$ cat src/rtl/nes_controller_poller.sv
// nes_controller_poller: periodic fetch scheduler with per-controller
// debounce and a small press/release event FIFO.
module nes_controller_poller #(
   parameter int NUM_CONTROLLERS  = 4,
   parameter int POLL_PERIOD      = 200000,
   parameter int DEBOUNCE_SAMPLES = 2,
   parameter int FETCH_TIMEOUT    = 4096,
   parameter int FIFO_DEPTH       = 4,
   localparam int KW = (NUM_CONTROLLERS > 1) ? $clog2(NUM_CONTROLLERS) : 1
) (
   input  logic                         clk,
   input  logic                         rst_ni,
   input  logic                         enable_i,
   output logic                         start_fetch_o,
   input  logic                         fetch_valid_i,
   input  logic [8*NUM_CONTROLLERS-1:0] data_LIST_i,
   output logic [8*NUM_CONTROLLERS-1:0] buttons_LIST_o,
   output logic                         event_valid_o,
   input  logic                         event_ready_i,
   output logic [KW-1:0]                event_controller_o,
   output logic [7:0]                   event_pressed_o,
   output logic [7:0]                   event_released_o,
   output logic                         overflow_o,
   output logic                         timeout_o,
   input  logic                         clear_flags_i
);
   localparam int N  = NUM_CONTROLLERS;
   localparam int W  = 8 * N;
   localparam int PW = $clog2(POLL_PERIOD);
   localparam int TW = $clog2(FETCH_TIMEOUT);
   localparam int DW = $clog2(DEBOUNCE_SAMPLES + 1);
   localparam int AW = $clog2(FIFO_DEPTH);
   localparam int EW = KW + 16;

   typedef enum logic [1:0] {IDLE, REQUEST, WAIT, PROCESS} state_t;

   state_t state, state_d;

   logic [PW-1:0] pcnt;
   logic          pending;
   logic          fv_q;
   logic [TW-1:0] tcnt;
   logic [KW-1:0] idx;
   logic [7:0]    raw   [N];
   logic [7:0]    cand  [N];
   logic [DW-1:0] cnt   [N];
   logic [7:0]    stab  [N];

   logic          tick;
   logic          go;
   logic          fetch_edge;
   logic          tmo;
   logic          last;
   logic          take;
   logic          capture;
   logic          proc;
   logic          tmo_set;

   logic [7:0]    cur;
   logic [DW-1:0] cnt_new;
   logic          push;
   logic [EW-1:0] ev;

   logic [EW-1:0] mem [FIFO_DEPTH];
   logic [AW-1:0] wp;
   logic [AW-1:0] rp;
   logic [AW:0]   count;
   logic          empty;
   logic          full;
   logic          pop;
   logic          push_ok;
   logic          drop;

   assign tick       = (pcnt == '0);
   assign go         = enable_i && (pending || tick);
   assign fetch_edge = fetch_valid_i && !fv_q;
   // The REQUEST cycle counts toward the fetch timeout.
   assign tmo        = (tcnt == TW'(FETCH_TIMEOUT - 2));
   assign last       = (idx == KW'(N - 1));

   always_ff @(posedge clk or negedge rst_ni) begin
      if (!rst_ni) state <= IDLE;
      else         state <= state_d;
   end

   always_comb begin
      state_d       = state;
      start_fetch_o = 1'b0;
      take          = 1'b0;
      capture       = 1'b0;
      proc          = 1'b0;
      tmo_set       = 1'b0;
      unique case (state)
         IDLE: begin
            if (go) begin
               take    = 1'b1;
               state_d = REQUEST;
            end
         end
         REQUEST: begin
            start_fetch_o = 1'b1;
            state_d       = WAIT;
         end
         WAIT: begin
            if (fetch_edge) begin
               capture = 1'b1;
               state_d = PROCESS;
            end else if (tmo) begin
               tmo_set = 1'b1;
               state_d = IDLE;
            end
         end
         PROCESS: begin
            proc = 1'b1;
            if (last) state_d = IDLE;
         end
         default: state_d = IDLE;
      endcase
   end

   always_ff @(posedge clk or negedge rst_ni) begin
      if (!rst_ni) begin
         pcnt    <= PW'(POLL_PERIOD - 1);
         pending <= 1'b0;
         fv_q    <= 1'b0;
         tcnt    <= '0;
         idx     <= '0;
      end else begin
         pcnt <= tick ? PW'(POLL_PERIOD - 1) : pcnt - 1'b1;
         fv_q <= fetch_valid_i;
         if (take)      pending <= 1'b0;
         else if (tick) pending <= 1'b1;
         if (state == REQUEST)   tcnt <= '0;
         else if (state == WAIT) tcnt <= tcnt + 1'b1;
         if (capture)   idx <= '0;
         else if (proc) idx <= idx + 1'b1;
      end
   end

   always_ff @(posedge clk or negedge rst_ni) begin
      if (!rst_ni) begin
         for (int k = 0; k < N; k++) raw[k] <= '0;
      end else if (capture) begin
         for (int k = 0; k < N; k++) raw[k] <= data_LIST_i[W-1-8*k -: 8];
      end
   end

   always_comb begin
      cur     = raw[idx];
      cnt_new = DW'(1);
      if (cur == cand[idx]) begin
         if (cnt[idx] == DW'(DEBOUNCE_SAMPLES)) cnt_new = cnt[idx];
         else                                   cnt_new = cnt[idx] + 1'b1;
      end
      push = proc && (cnt_new == DW'(DEBOUNCE_SAMPLES)) && (cur != stab[idx]);
      ev   = {idx, cur & ~stab[idx], ~cur & stab[idx]};
   end

   always_ff @(posedge clk or negedge rst_ni) begin
      if (!rst_ni) begin
         for (int k = 0; k < N; k++) begin
            cand[k] <= '0;
            cnt[k]  <= '0;
            stab[k] <= '0;
         end
      end else if (proc) begin
         cand[idx] <= cur;
         cnt[idx]  <= cnt_new;
         if (push) stab[idx] <= cur;
      end
   end

   always_comb begin
      buttons_LIST_o = '0;
      for (int k = 0; k < N; k++) buttons_LIST_o[W-1-8*k -: 8] = stab[k];
   end

   assign empty   = (count == '0);
   assign full    = (count == (AW+1)'(FIFO_DEPTH));
   assign pop     = event_ready_i && !empty;
   assign push_ok = push && (!full || pop);
   assign drop    = push && full && !pop;

   always_ff @(posedge clk) begin
      if (push_ok) mem[wp] <= ev;
   end

   always_ff @(posedge clk or negedge rst_ni) begin
      if (!rst_ni) begin
         wp    <= '0;
         rp    <= '0;
         count <= '0;
      end else begin
         if (push_ok) wp <= wp + 1'b1;
         if (pop)     rp <= rp + 1'b1;
         count <= count + {{AW{1'b0}}, push_ok} - {{AW{1'b0}}, pop};
      end
   end

   // Head fields are forced to zero while empty so reset drives all outputs low.
   assign event_valid_o      = !empty;
   assign event_controller_o = empty ? '0 : mem[rp][EW-1 -: KW];
   assign event_pressed_o    = empty ? '0 : mem[rp][15:8];
   assign event_released_o   = empty ? '0 : mem[rp][7:0];

   always_ff @(posedge clk or negedge rst_ni) begin
      if (!rst_ni) begin
         overflow_o <= 1'b0;
         timeout_o  <= 1'b0;
      end else begin
         if (drop)               overflow_o <= 1'b1;
         else if (clear_flags_i) overflow_o <= 1'b0;
         if (tmo_set)            timeout_o  <= 1'b1;
         else if (clear_flags_i) timeout_o  <= 1'b0;
      end
   end

endmodule

$ cat config.mk
export PLATFORM = asap7
export DESIGN_NAME = nes_controller_poller
export DESIGN_NICKNAME = d
export VERILOG_FILES = /design/src/rtl/nes_controller_poller.sv
export SDC_FILE = /design/constraint.sdc
export NUM_CORES = 1
export LEC_CHECK = 0
export BUFFER_PORTS_ARGS = -buffer_cell BUFx4_ASAP7_75t_R
export CAP_MARGIN = 25
export CORE_UTILIZATION = 32
export CORNER = TC
export DETAILED_ROUTE_END_ITERATION = 10
export GPL_TIMING_DRIVEN = 0
export PLACE_DENSITY = 0.47
export SETUP_SLACK_MARGIN = 15.0
export SYNTH_ARGS = -nofsm -noshare
export SYNTH_HDL_FRONTEND = slang
export SYNTH_SLANG_ARGS = --single-unit
$ cat constraint.sdc
# times in ps, capacitances in fF
create_clock -name clk -period 480 [get_ports clk]
set_clock_uncertainty 10 [all_clocks]
set_input_delay 24 -clock clk [delete_from_list [all_inputs] [get_ports clk]]
set_output_delay 24 -clock clk [all_outputs]
set_load 2 [all_outputs]
Word level (Yosys, flattened, before mapping)
Memories as Yosys holds them, arrays and structs flattened.
Index checks and enable logic that the tools add are counted.
{"block": "totals", "reg_bits": 149, "mem_bits_rw": 72, "inputBits": 38, "out_inout_bits": 54, "memories": 1}
{"name": "mem", "depth": 4, "word_bits": 18, "read_ports": 1, "rd_ports_with_merged_regs": 0, "write_ports": 1, "line_no": "64", "rtl": "logic [EW-1:0] mem [FIFO_DEPTH];"}
{"block": "op_classes", "addsub": 8, "magnitude_cmp": 2, "eq_ne": 13, "n_mux": 50, "n_bitwise": 5, "reduce_logical": 25}
{"op": "8-bit 2-to-1 mux", "n": 9}
{"op": "32-bit bitwise mux", "n": 2}
{"op": "8-bit binary-select mux with 2-bit select", "n": 3}
{"op": "12-bit 2-to-1 mux", "n": 2}
{"op": "2-bit 2-to-1 mux", "n": 12}
{"op": "18-bit logical NOT", "n": 1}
{"op": "18-bit 2-to-1 mux", "n": 1}
{"op": "18-bit by 1-bit subtractor with 18-bit output, second input constant", "n": 1}
{"op": "8-bit bitwise AND", "n": 2}
{"op": "8-bit demux with 2-bit select", "n": 1}
{"op": "1-bit 2-to-1 mux", "n": 16}
{"op": "8-bit NOT", "n": 2}
{"op": "12-bit by 1-bit adder with 12-bit output, second input constant", "n": 1}
{"op": "12-bit equality test, second input constant", "n": 1}
{"op": "2-bit equality test, second input constant", "n": 5}
{"op": "2-bit nonzero test", "n": 5}
{"op": "1-bit logical AND", "n": 9}
{"op": "2-bit by 1-bit adder with 2-bit output, second input constant", "n": 4}
{"op": "8-bit bitwise mux", "n": 1}
{"op": "8-bit equality test", "n": 1}
{"op": "8-bit inequality test", "n": 1}
{"op": "2-bit one-hot mux with 4 select lines", "n": 1}
{"op": "2-bit binary-select mux with 2-bit select", "n": 1}
{"op": "2-bit demux with 2-bit select", "n": 1}
{"op": "15 further kinds", "n": 20}

Depth between registers and ports, before layout
Gate-level depths: netlist (run 1).
{"block": "logic_depth", "ltp_word": 13, "ltp_mapped": 13}

Least setup slack after synthesis (run 1)
Ideal clock, no wire load.
{"block": "synth_path", "kind": "register to register", "startpoint": "register idx[0]", "endpoint": "memory mem[3][9] (netlist name)", "setup_ps": 19.1, "arrival_ps": 473.9, "required_ps": 450.9, "slack_ps": -22.9, "path_stages_with_launch": 12, "n_path_buf": 3, "period_less_slack_ps": 502.9, "path_cell_list": "DFFASRHQNx1 > BUFx12f > INVx6 > BUFx6f > AO211x2 > AOI221x1 > OR4x1 > NOR3x2 > AOI211x1 > NAND3x2 > BUFx6f > OA21x2"}
{"block": "synth_via", "elab_chain_len": 13}
{"item": "start: declaration", "line_no": "43", "rtl": "logic [KW-1:0] idx;"}
{"item": "start signal: assignment", "line_no": "136", "rtl": "else if (proc) idx <= idx + 1'b1;"}
{"item": "2-bit NOT with 3-bit output (implied by the code) (*)"}
{"item": "2-bit binary-select mux with 2-bit select", "line_no": "152, 153"}
{"item": "2-bit 2-to-1 mux (implied by the code) (2 in series)", "line_no": "152, 153"}
{"item": "2-bit by 1-bit adder with 2-bit output or 2-bit equality test (tied branches)", "line_no": "153, 152"}
{"item": "2-bit 2-to-1 mux", "line_no": "152", "rtl": "if (cnt[idx] == DW'(DEBOUNCE_SAMPLES)) cnt_new = cnt[idx];"}
{"item": "2-bit 2-to-1 mux", "line_no": "151", "rtl": "if (cur == cand[idx]) begin"}
{"item": "2-bit equality test", "line_no": "155", "rtl": "push = proc && (cnt_new == DW'(DEBOUNCE_SAMPLES)) && (cur != stab[idx]);"}
{"item": "1-bit logical AND (2 in series)", "line_no": "155"}
{"item": "1-bit logical AND", "line_no": "181", "rtl": "assign push_ok = push && (!full || pop);"}
{"item": "1-bit 2-to-1 mux", "line_no": "185", "rtl": "if (push_ok) mem[wp] <= ev;"}
{"item": "1-bit 2-to-1 mux (implied by the code)", "line_no": "185"}
{"item": "end: declaration", "line_no": "64"}
Mark *: on every way between the ends. The rest lies on a longest branch, timed or not. The select of a mux whose other input is x is not followed.

Worst setup path after layout (run 1)
{"block": "layout_path", "startpoint": "register idx[1]", "endpoint": "memory mem[1][16] (netlist name)"}
{"block": "layout_via", "elab_chain_len": 13}
{"item": "2-bit NOT with 3-bit output (implied by the code) (*)"}
{"item": "2-bit binary-select mux with 2-bit select", "line_no": "152, 153"}
{"item": "2-bit 2-to-1 mux (implied by the code) (2 in series)", "line_no": "152, 153"}
{"item": "2-bit by 1-bit adder with 2-bit output or 2-bit equality test (tied branches)", "line_no": "153, 152"}
{"item": "2-bit 2-to-1 mux", "line_no": "152"}
{"item": "2-bit 2-to-1 mux", "line_no": "151"}
{"item": "2-bit equality test", "line_no": "155"}
{"item": "1-bit logical AND", "line_no": "155"}
{"item": "1-bit logical AND (*)", "line_no": "155"}
{"item": "1-bit logical AND (*)", "line_no": "181"}
{"item": "1-bit 2-to-1 mux (*)", "line_no": "185"}
{"item": "1-bit 2-to-1 mux (implied by the code) (*)", "line_no": "185"}
Marks and branches as above.

==> metrics.md, run 1 <==
| Metric | Value |
|---|---|
| Status | finished with violations |
| Violated checks | negative setup slack |
| Flop and latch count out of synthesis | 221 |
| Final #Nets | 1638 |
| H-tree lvl count | 1 |
| Slew Limit Fails | 0 |
| Critical Path Sink Type | flop |
| Clock-pin slew on the worst setup and hold paths | 15 ps |
| Hold/Removal Path Class | input port to flop |
| Vias in the first global route | 11357 |
| Netlist cell types | 39 |
| DR vias | 12455 |
| Drt total wl | 4.58 mm |
| CP Class | flop to flop |
| Total Routing Usage GR | 0.0859 |
| Slew @ Worst Pin | 251 ps |
| Mapped cell area | 172 sq um |
| Chip Width | 25.2 um |
| Leakage | 0.190 uW |
| CP top delay family | buffers and inverters |
| Initial DRC count | 216 |
| Num Clock Sinks | 221 |
| WHS | 9.75 ps |
| Maximum fanout along the worst path | 10 |
| YS warnings | 1 |
| Pin count of the biggest net entering global routing | 63 |
| Final worst-path cycle share | 1.01 |
| Die Y | 25.2 um |
| Yosys top cell by area | DFFASRHQNx1 |
| Antenna cells | 0 |
| Crit-path slowest cell | DFFASRHQNx1 |
| Worst-Skew Late Latency | 84 ps |
| Data required, critical path | 545 ps |
| Mapped Cells | 1169 |
| Vias per cell | 7.01 |
| Pwr dens | 12500 nW/um^2 |
| Setup repair after global routing missed its margin | yes |
| Critical path's largest stage delay | 71 ps |
| Highest Clock Rate | 2050 MHz |
| Num CTS Buffers | 15 |
| WL per Instance | 2.58 um |
| Final core utilization | 0.409 |
| Final critical-path required period | 487 ps |
| Routability cong. | 0.565 |
| Max_cap viols | 0 |
| Post-route ant nets | 0 |
| Post-DP HPWL | 3.16 mm |
| Syn-to-layout area delta | 26.2% |
| Post-route setup slack | -6.78 ps |
| WP data arrival | 552 ps |
| CTS root buf | BUFx8 |
| Global route overflow | 0 |
| Post-synth top area share | 0.328 |
| CTS Buffer Depth | 3 |
| Critical path, cell by cell | INVx3, BUFx2, AO211x2, AND4x1, OAI22x1, OR5x1, BUFx3, BUFx3, AOI211x1, BUFx6f, NAND3x2, BUFx6f, OA21x2 |
| Core ar. | 530 sq um |
| Avg Inst Size Synth | 0.147 sq um |
| Die area | 634 sq um |
| Area contributors post-synth | DFFASRHQNx1, DFFHQNx1, OA21x2 |
| CTS tree | done |
| DR DRC count | 0 |
| Global-route wire length before repair | 6.76 mm |
| Layout cell share with drive strength beyond 1 | 0.453 |
| Buf/Inv on CP | 6 |
| 1st-pass router iterations | 4 |
| Number of failing setup endpoints in the final timing report | 59 |
| Number of I/O pins | 92 |
| Final Hold Vio Count | 0 |
| Seq/Total Area, Yosys | 0.451 |
| CP startpoint kind | flop |
| Peak VDD IR | 0.00358 V |
| Row Count | 85 |
| Initial core utilization | 0.324 |
| Port bufs | 91 |
| Slew headroom | 0.216 |
cells by family (layout without fill, tap and decap cells):
family                   after synthesis  count (layout)  synth area share
AO/OA/AOI/OAI                        361             361             0.258
XOR/XNOR                              22              22            0.0205
adder cells (fa/ha/maj)                1               1           0.00119
buffers and inverters                180             469            0.0650
flip-flops                           221             221             0.451
other                                  1             149          0.000254
AND/OR/NAND/NOR                      383             384             0.205
flip-flops by register name, indices dropped and copies added (netlist names):
register / flops
buttons_LIST_o: 32
cand: 32
cnt: 8
count: 3
fv_q: 1
idx: 2
mem: 72
overflow_o: 1
pcnt: 18
pending: 1
raw: 32
rp: 2
state: 2
tcnt: 12
timeout_o: 1
wp: 2
timing repair:
item / 4_1_cts / 5_1_grt
setup buffers: 49 / 1
gates resized for setup: 91 / 0
hold endpoints to repair: 89 / 0
hold buffers: 115 / 0
cloned: 11 / 0
endpoints found under the setup margin: 110 / 108
pin swaps: 80 / 17
synthesized netlist by cell type, drive strengths merged:
cell type	count
AND4	11
OR3	43
XOR2	3
AOI21	3
NAND2	174
TIEHI	1
OR4	10
DFFHQN	72
OR2	8
AO32	6
XNOR2	19
OA211	60
NOR2	52
OA21	164
DFFASRHQN	149
AND5	2
AO21	56
AOI221	1
AND2	54
FA	1
AOI22	8
AO22	2
OAI21	1
AOI211	12
OAI22	5
NOR3	2
OR5	2
NAND3	4
INV	107
AO211	43
AND3	21
BUF	73
layout by cell type (no fill, tap or decap), drive strengths merged, types with 2 or more instances in the layout:
cell and n:
BUF 359, NAND2 174, OA21 164, DFFASRHQN 149
TIEHI 149, INV 110, DFFHQN 72, OA211 60
AO21 56, AND2 54, NOR2 52, OR3 43
AO211 43, AND3 21, XNOR2 19, AOI211 12
AND4 11, OR4 10, OR2 8, AOI22 8
AO32 6, OAI22 5, NAND3 5, XOR2 3
AOI21 3, NOR3 2, OR5 2, AND5 2
AO22 2
worst register-to-register path, delay by kind of cell (launching register included):
family                 cells  stage delay (ps)
AND/OR/NAND/NOR            3              113
buffers and inverters      6              187
AO/OA/AOI/OAI              4               99
flip-flops                 1               71
per-stage QoR:
stage / setup WS (ps) / power [uW] / std cells / TNS [ps] / area, sq um
floorplan: -18.8 / 1790 / 1317 / -686 / 179
global placement: -124 / 2080 / 1578 / -9449 / 193
detailed placement: -121 / 2080 / 1580 / -9200 / 194
CTS: -1.35 / 2720 / 1776 / -6.88 / 217
global route: -24.2 / 2810 / 1777 / -1669 / 217
finish: -6.78 / 2710 / 1777 / -136 / 217
power by group:
group / switching (uW) / internal, uW
Combinational: 751 / 753
Clock: 206 / 252
Sequential: 94.2 / 657
Total: 1050 / 1660
area by class of cell:
| cell class | count | area, sq um |
|---|---|---|
| flip-flops and latches | 221 | 77.5 |
| inverters | 107 | 4.86 |
| fillers | 2715 | 313 |
| plain buffers | 69 | 7.87 |
| clock buffers | 22 | 5.69 |
| well taps | 170 | 4.96 |
| multi-input cells | 768 | 84.0 |
| repair buffers | 268 | 25.4 |
| tie cells | 149 | 6.52 |
| clock inverters | 3 | 0.262 |
layer usage:
| metal | GRT usage | wire (um) | part of all wire | up-vias |
|---|---|---|---|---|
| M1 | - | - | - | 4667 |
| M5 | 0.0154 | 120 | 0.026 | 0 |
| M7 | 0 | 0 | 0 | - |
| M2 | 0.207 | 1960 | 0.43 | 7253 |
| M3 | 0.182 | 2310 | 0.50 | 443 |
| M4 | 0.0117 | 188 | 0.041 | 92 |
| M6 | 0 | 0 | 0 | 0 |
worst paths after layout:
check                                from          to  slack [ps]  depth (start not counted)
max                                idx[1]  mem[1][16]          -7                         13
min                        data_LIST_i[0]      raw[0]          10                          5
max reg2reg                        idx[1]  mem[1][16]          -7                         13
min reg2reg                       pcnt[0]     pcnt[0]          49                          0
max in group asynchronous          rst_ni    pcnt[17]         307                          5
min in group asynchronous          rst_ni        fv_q          17                          6
Power figures use the tool's default switching activity.
==> run 2: changes to the inputs <==
Settings changed: PLACE_DENSITY 0.47 to 0.46.
Clock period 480 ps to 540 ps, I/O delays scaled along.
==> metrics.md, run 2 (synthesis gave the netlist of run 1 again) <==
| Metric | Value |
|---|---|
| Status | finished clean |
| Hold Path End | rp[0] |
| CP dominant cell by count | BUFx2 |
| Number of I/O pins | 92 (unchanged) |
| Worst reg-to-reg setup slack | 30 ps (+37 ps) |
| Drt total wl | 4.47 mm (-2.6%) |
| Final Hold Vio Count | 0 (unchanged) |
| Final #Nets | 1597 (-2.5%) |
| Number of failing setup endpoints in the final timing report | 0 (-100%) |
| Port bufs | 91 (unchanged) |
| Number of flip-flops in the largest register | 72 (unchanged) |
| Data required, critical path | 598 ps (+53 ps) |
| Num Clock Sinks | 221 (unchanged) |
| Routability cong. | 0.573 (+1.4%) |
| Filler cell count | 2656 (-2.2%) |
| Hold_sp | event_ready_i |
| Largest Register | mem |
| Post-route setup slack | 30.1 ps (+36.9 ps) |
| Buf/Inv on CP | 5 (-1) |
| Initial core utilization | 0.324 (unchanged) |
| CP Class | flop to flop |
| Wl on M2 | 1.90 mm (-3.1%) |
| Slew Limit Fails | 0 (unchanged) |
| Reg2reg start | idx[1] |
| Num CTS Buffers | 15 (unchanged) |
| Most common cell after layout, fill and taps aside | NAND2x1 |
| Syn-to-layout area delta | 21.9% |
| CP top delay family | buffers and inverters |
| DR DRC count | 0 (unchanged) |
| Final worst-path cycle share | 0.944 (-0.0700) |
| Critical path's largest stage delay | 71 ps (about the same) |
| Antenna cells | 0 (unchanged) |
| Highest Clock Rate | 1960 MHz (-4.5%) |
| Hold/Removal Path Class | input port to flop |
| Initial DRC count | 128 (-41%) |
| Total Routing Usage GR | 0.0829 (-0.00299) |
| Layout cell share with drive strength beyond 1 | 0.435 (-0.0182) |
| Pwr dens | 11000 nW/um^2 (-12%) |
| Worst-Skew Late Latency | 84 ps (about the same) |
| R2R cell count | 12 (-1) |
| Critical Path Sink Type | flop |
| Max_cap viols | 0 (unchanged) |
| WL M4 | 195 um (+3.7%) |
| H-tree lvl count | 1 (unchanged) |
| CTS tree | done |
| Hold path depth | 4 (-1) |
| Row Count | 85 (unchanged) |
| WP data arrival | 567 ps (+16 ps) |
| Clock-pin slew on the worst setup and hold paths | 17 ps (+2 ps) |
| WL per Instance | 2.57 um (-0.27%) |
| Chip Width | 25.2 um (unchanged) |
| Global-route wire length before repair | 6.54 mm (-3.3%) |
| Tot Pwr | 2310 uW (-15%) |
| Pin count of the biggest net entering global routing | 63 (unchanged) |
| CTS root buf | BUFx8 |
| Post-DP HPWL | 3.20 mm (+1.1%) |
| Crit-path slowest cell | DFFASRHQNx1 |
| CTS Buffer Depth | 3 (unchanged) |
| Die area | 634 sq um (unchanged) |
| Peak VDD IR | 0.00275 V (-23%) |
| Slew @ Worst Pin | 208 ps (-43.2 ps) |
| 1st-pass router iterations | 4 (unchanged) |
| DR vias | 12122 (-2.7%) |
| Core ar. | 530 sq um (unchanged) |
| Maximum fanout along the worst path | 10 (unchanged) |
| Setup repair after global routing missed its margin | yes |
| Most frequent cells in the layout | NAND2x1, BUFx2, OA21x2 |
| DP Worst Slack | -67.3 ps (+54.0 ps) |
| Reg-to-Reg End | mem[3][8] |
| CP startpoint kind | flop |
| Post-route ant nets | 0 (unchanged) |
| M3 wire length | 2.26 mm (-2.1%) |
| Die Y | 25.2 um (unchanged) |
| Final critical-path required period | 510 ps (+23.1 ps) |
| Vias in the first global route | 10976 (-3.4%) |
| Critical path, cell by cell | INVx3, BUFx2, AO211x2, AND4x1, OAI22x1, OR5x1, BUFx3, AO211x2, BUFx2, BUFx2, NAND2x1, OA21x2 |
| Global route overflow | 0 (unchanged) |
| Vias per cell | 6.98 (-0.38%) |
| Slew headroom | 0.351 (+0.135) |
| Leakage | 0.174 uW (-8.1%) |
[run 2: power breakdown]
part           internal, uW  switching (uW)
Sequential              584            84.4
Clock                   209             183
Combinational           600             647
[run 2: tightest hold or removal path, stage by stage]
cell and delay (ps):
BUFx2 14, BUFx4 24, NAND2x1 16, XOR2x2 29
[run 2: what timing repair did]
action | CTS | global route
setup buffers | 10 | 7
hold endpoints to repair | 83 | 0
hold buffers | 114 | 0
endpoints found under the setup margin | 107 | 50
cloned | 0 | 0
pin swaps | 6 | 6
gates resized for setup | 13 | 4
[run 2: layout make-up]
class                           instances  area [sq um]  area share
Inverter                              107          4.78      0.0228
Clock buffer                           20          5.28      0.0252
Buffer                                 73          6.77      0.0323
Timing Repair Buffer                  224          20.1      0.0961
Tie cell                              149          6.52      0.0311
Sequential cell                       221          77.5       0.370
Multi-Input combinational cell        767          83.2       0.397
Clock inverter                          5         0.423     0.00202
Tap cell                              170          4.96      0.0237
[run 2: layer usage]
metal | vias to the layer above | share of wire | GRT usage
M1 | 4582 | - | -
M2 | 7006 | 0.43 | 0.198
M3 | 447 | 0.51 | 0.177
M4 | 87 | 0.044 | 0.0117
M5 | 0 | 0.024 | 0.0135
M6 | 0 | 0 | 0
M7 | - | 0 | 0
[run 2: how the worst max path moves through the flow]
stage | startpoint | end | slack [ps] | cells after the start
2_1_floorplan | idx[0] | mem[3][9] | 37 | 11
3_3_place_gp | idx[1] | mem[1][9] | -68 | 10
3_5_place_dp | idx[1] | mem[1][16] | -67 | 10
4_1_cts | idx[1] | count[2] | 15 | 12
5_1_grt | idx[0] | mem[3][8] | 13 | 13
6_report | idx[1] | mem[3][8] | 30 | 12
[run 2: metrics by stage]
stage	instances	cell area, sq um	hold slack (ps)	utilization	TNS, ps
floorplan	1317	178	-9.67	-	0
global placement	1578	193	32.8	0.363	-3886
detailed placement	1580	194	33.0	0.365	-3825
finish	1736	210	2.63	0.395	0
global route	1736	210	0.840	0.395	0
CTS	1729	209	1.22	0.394	0
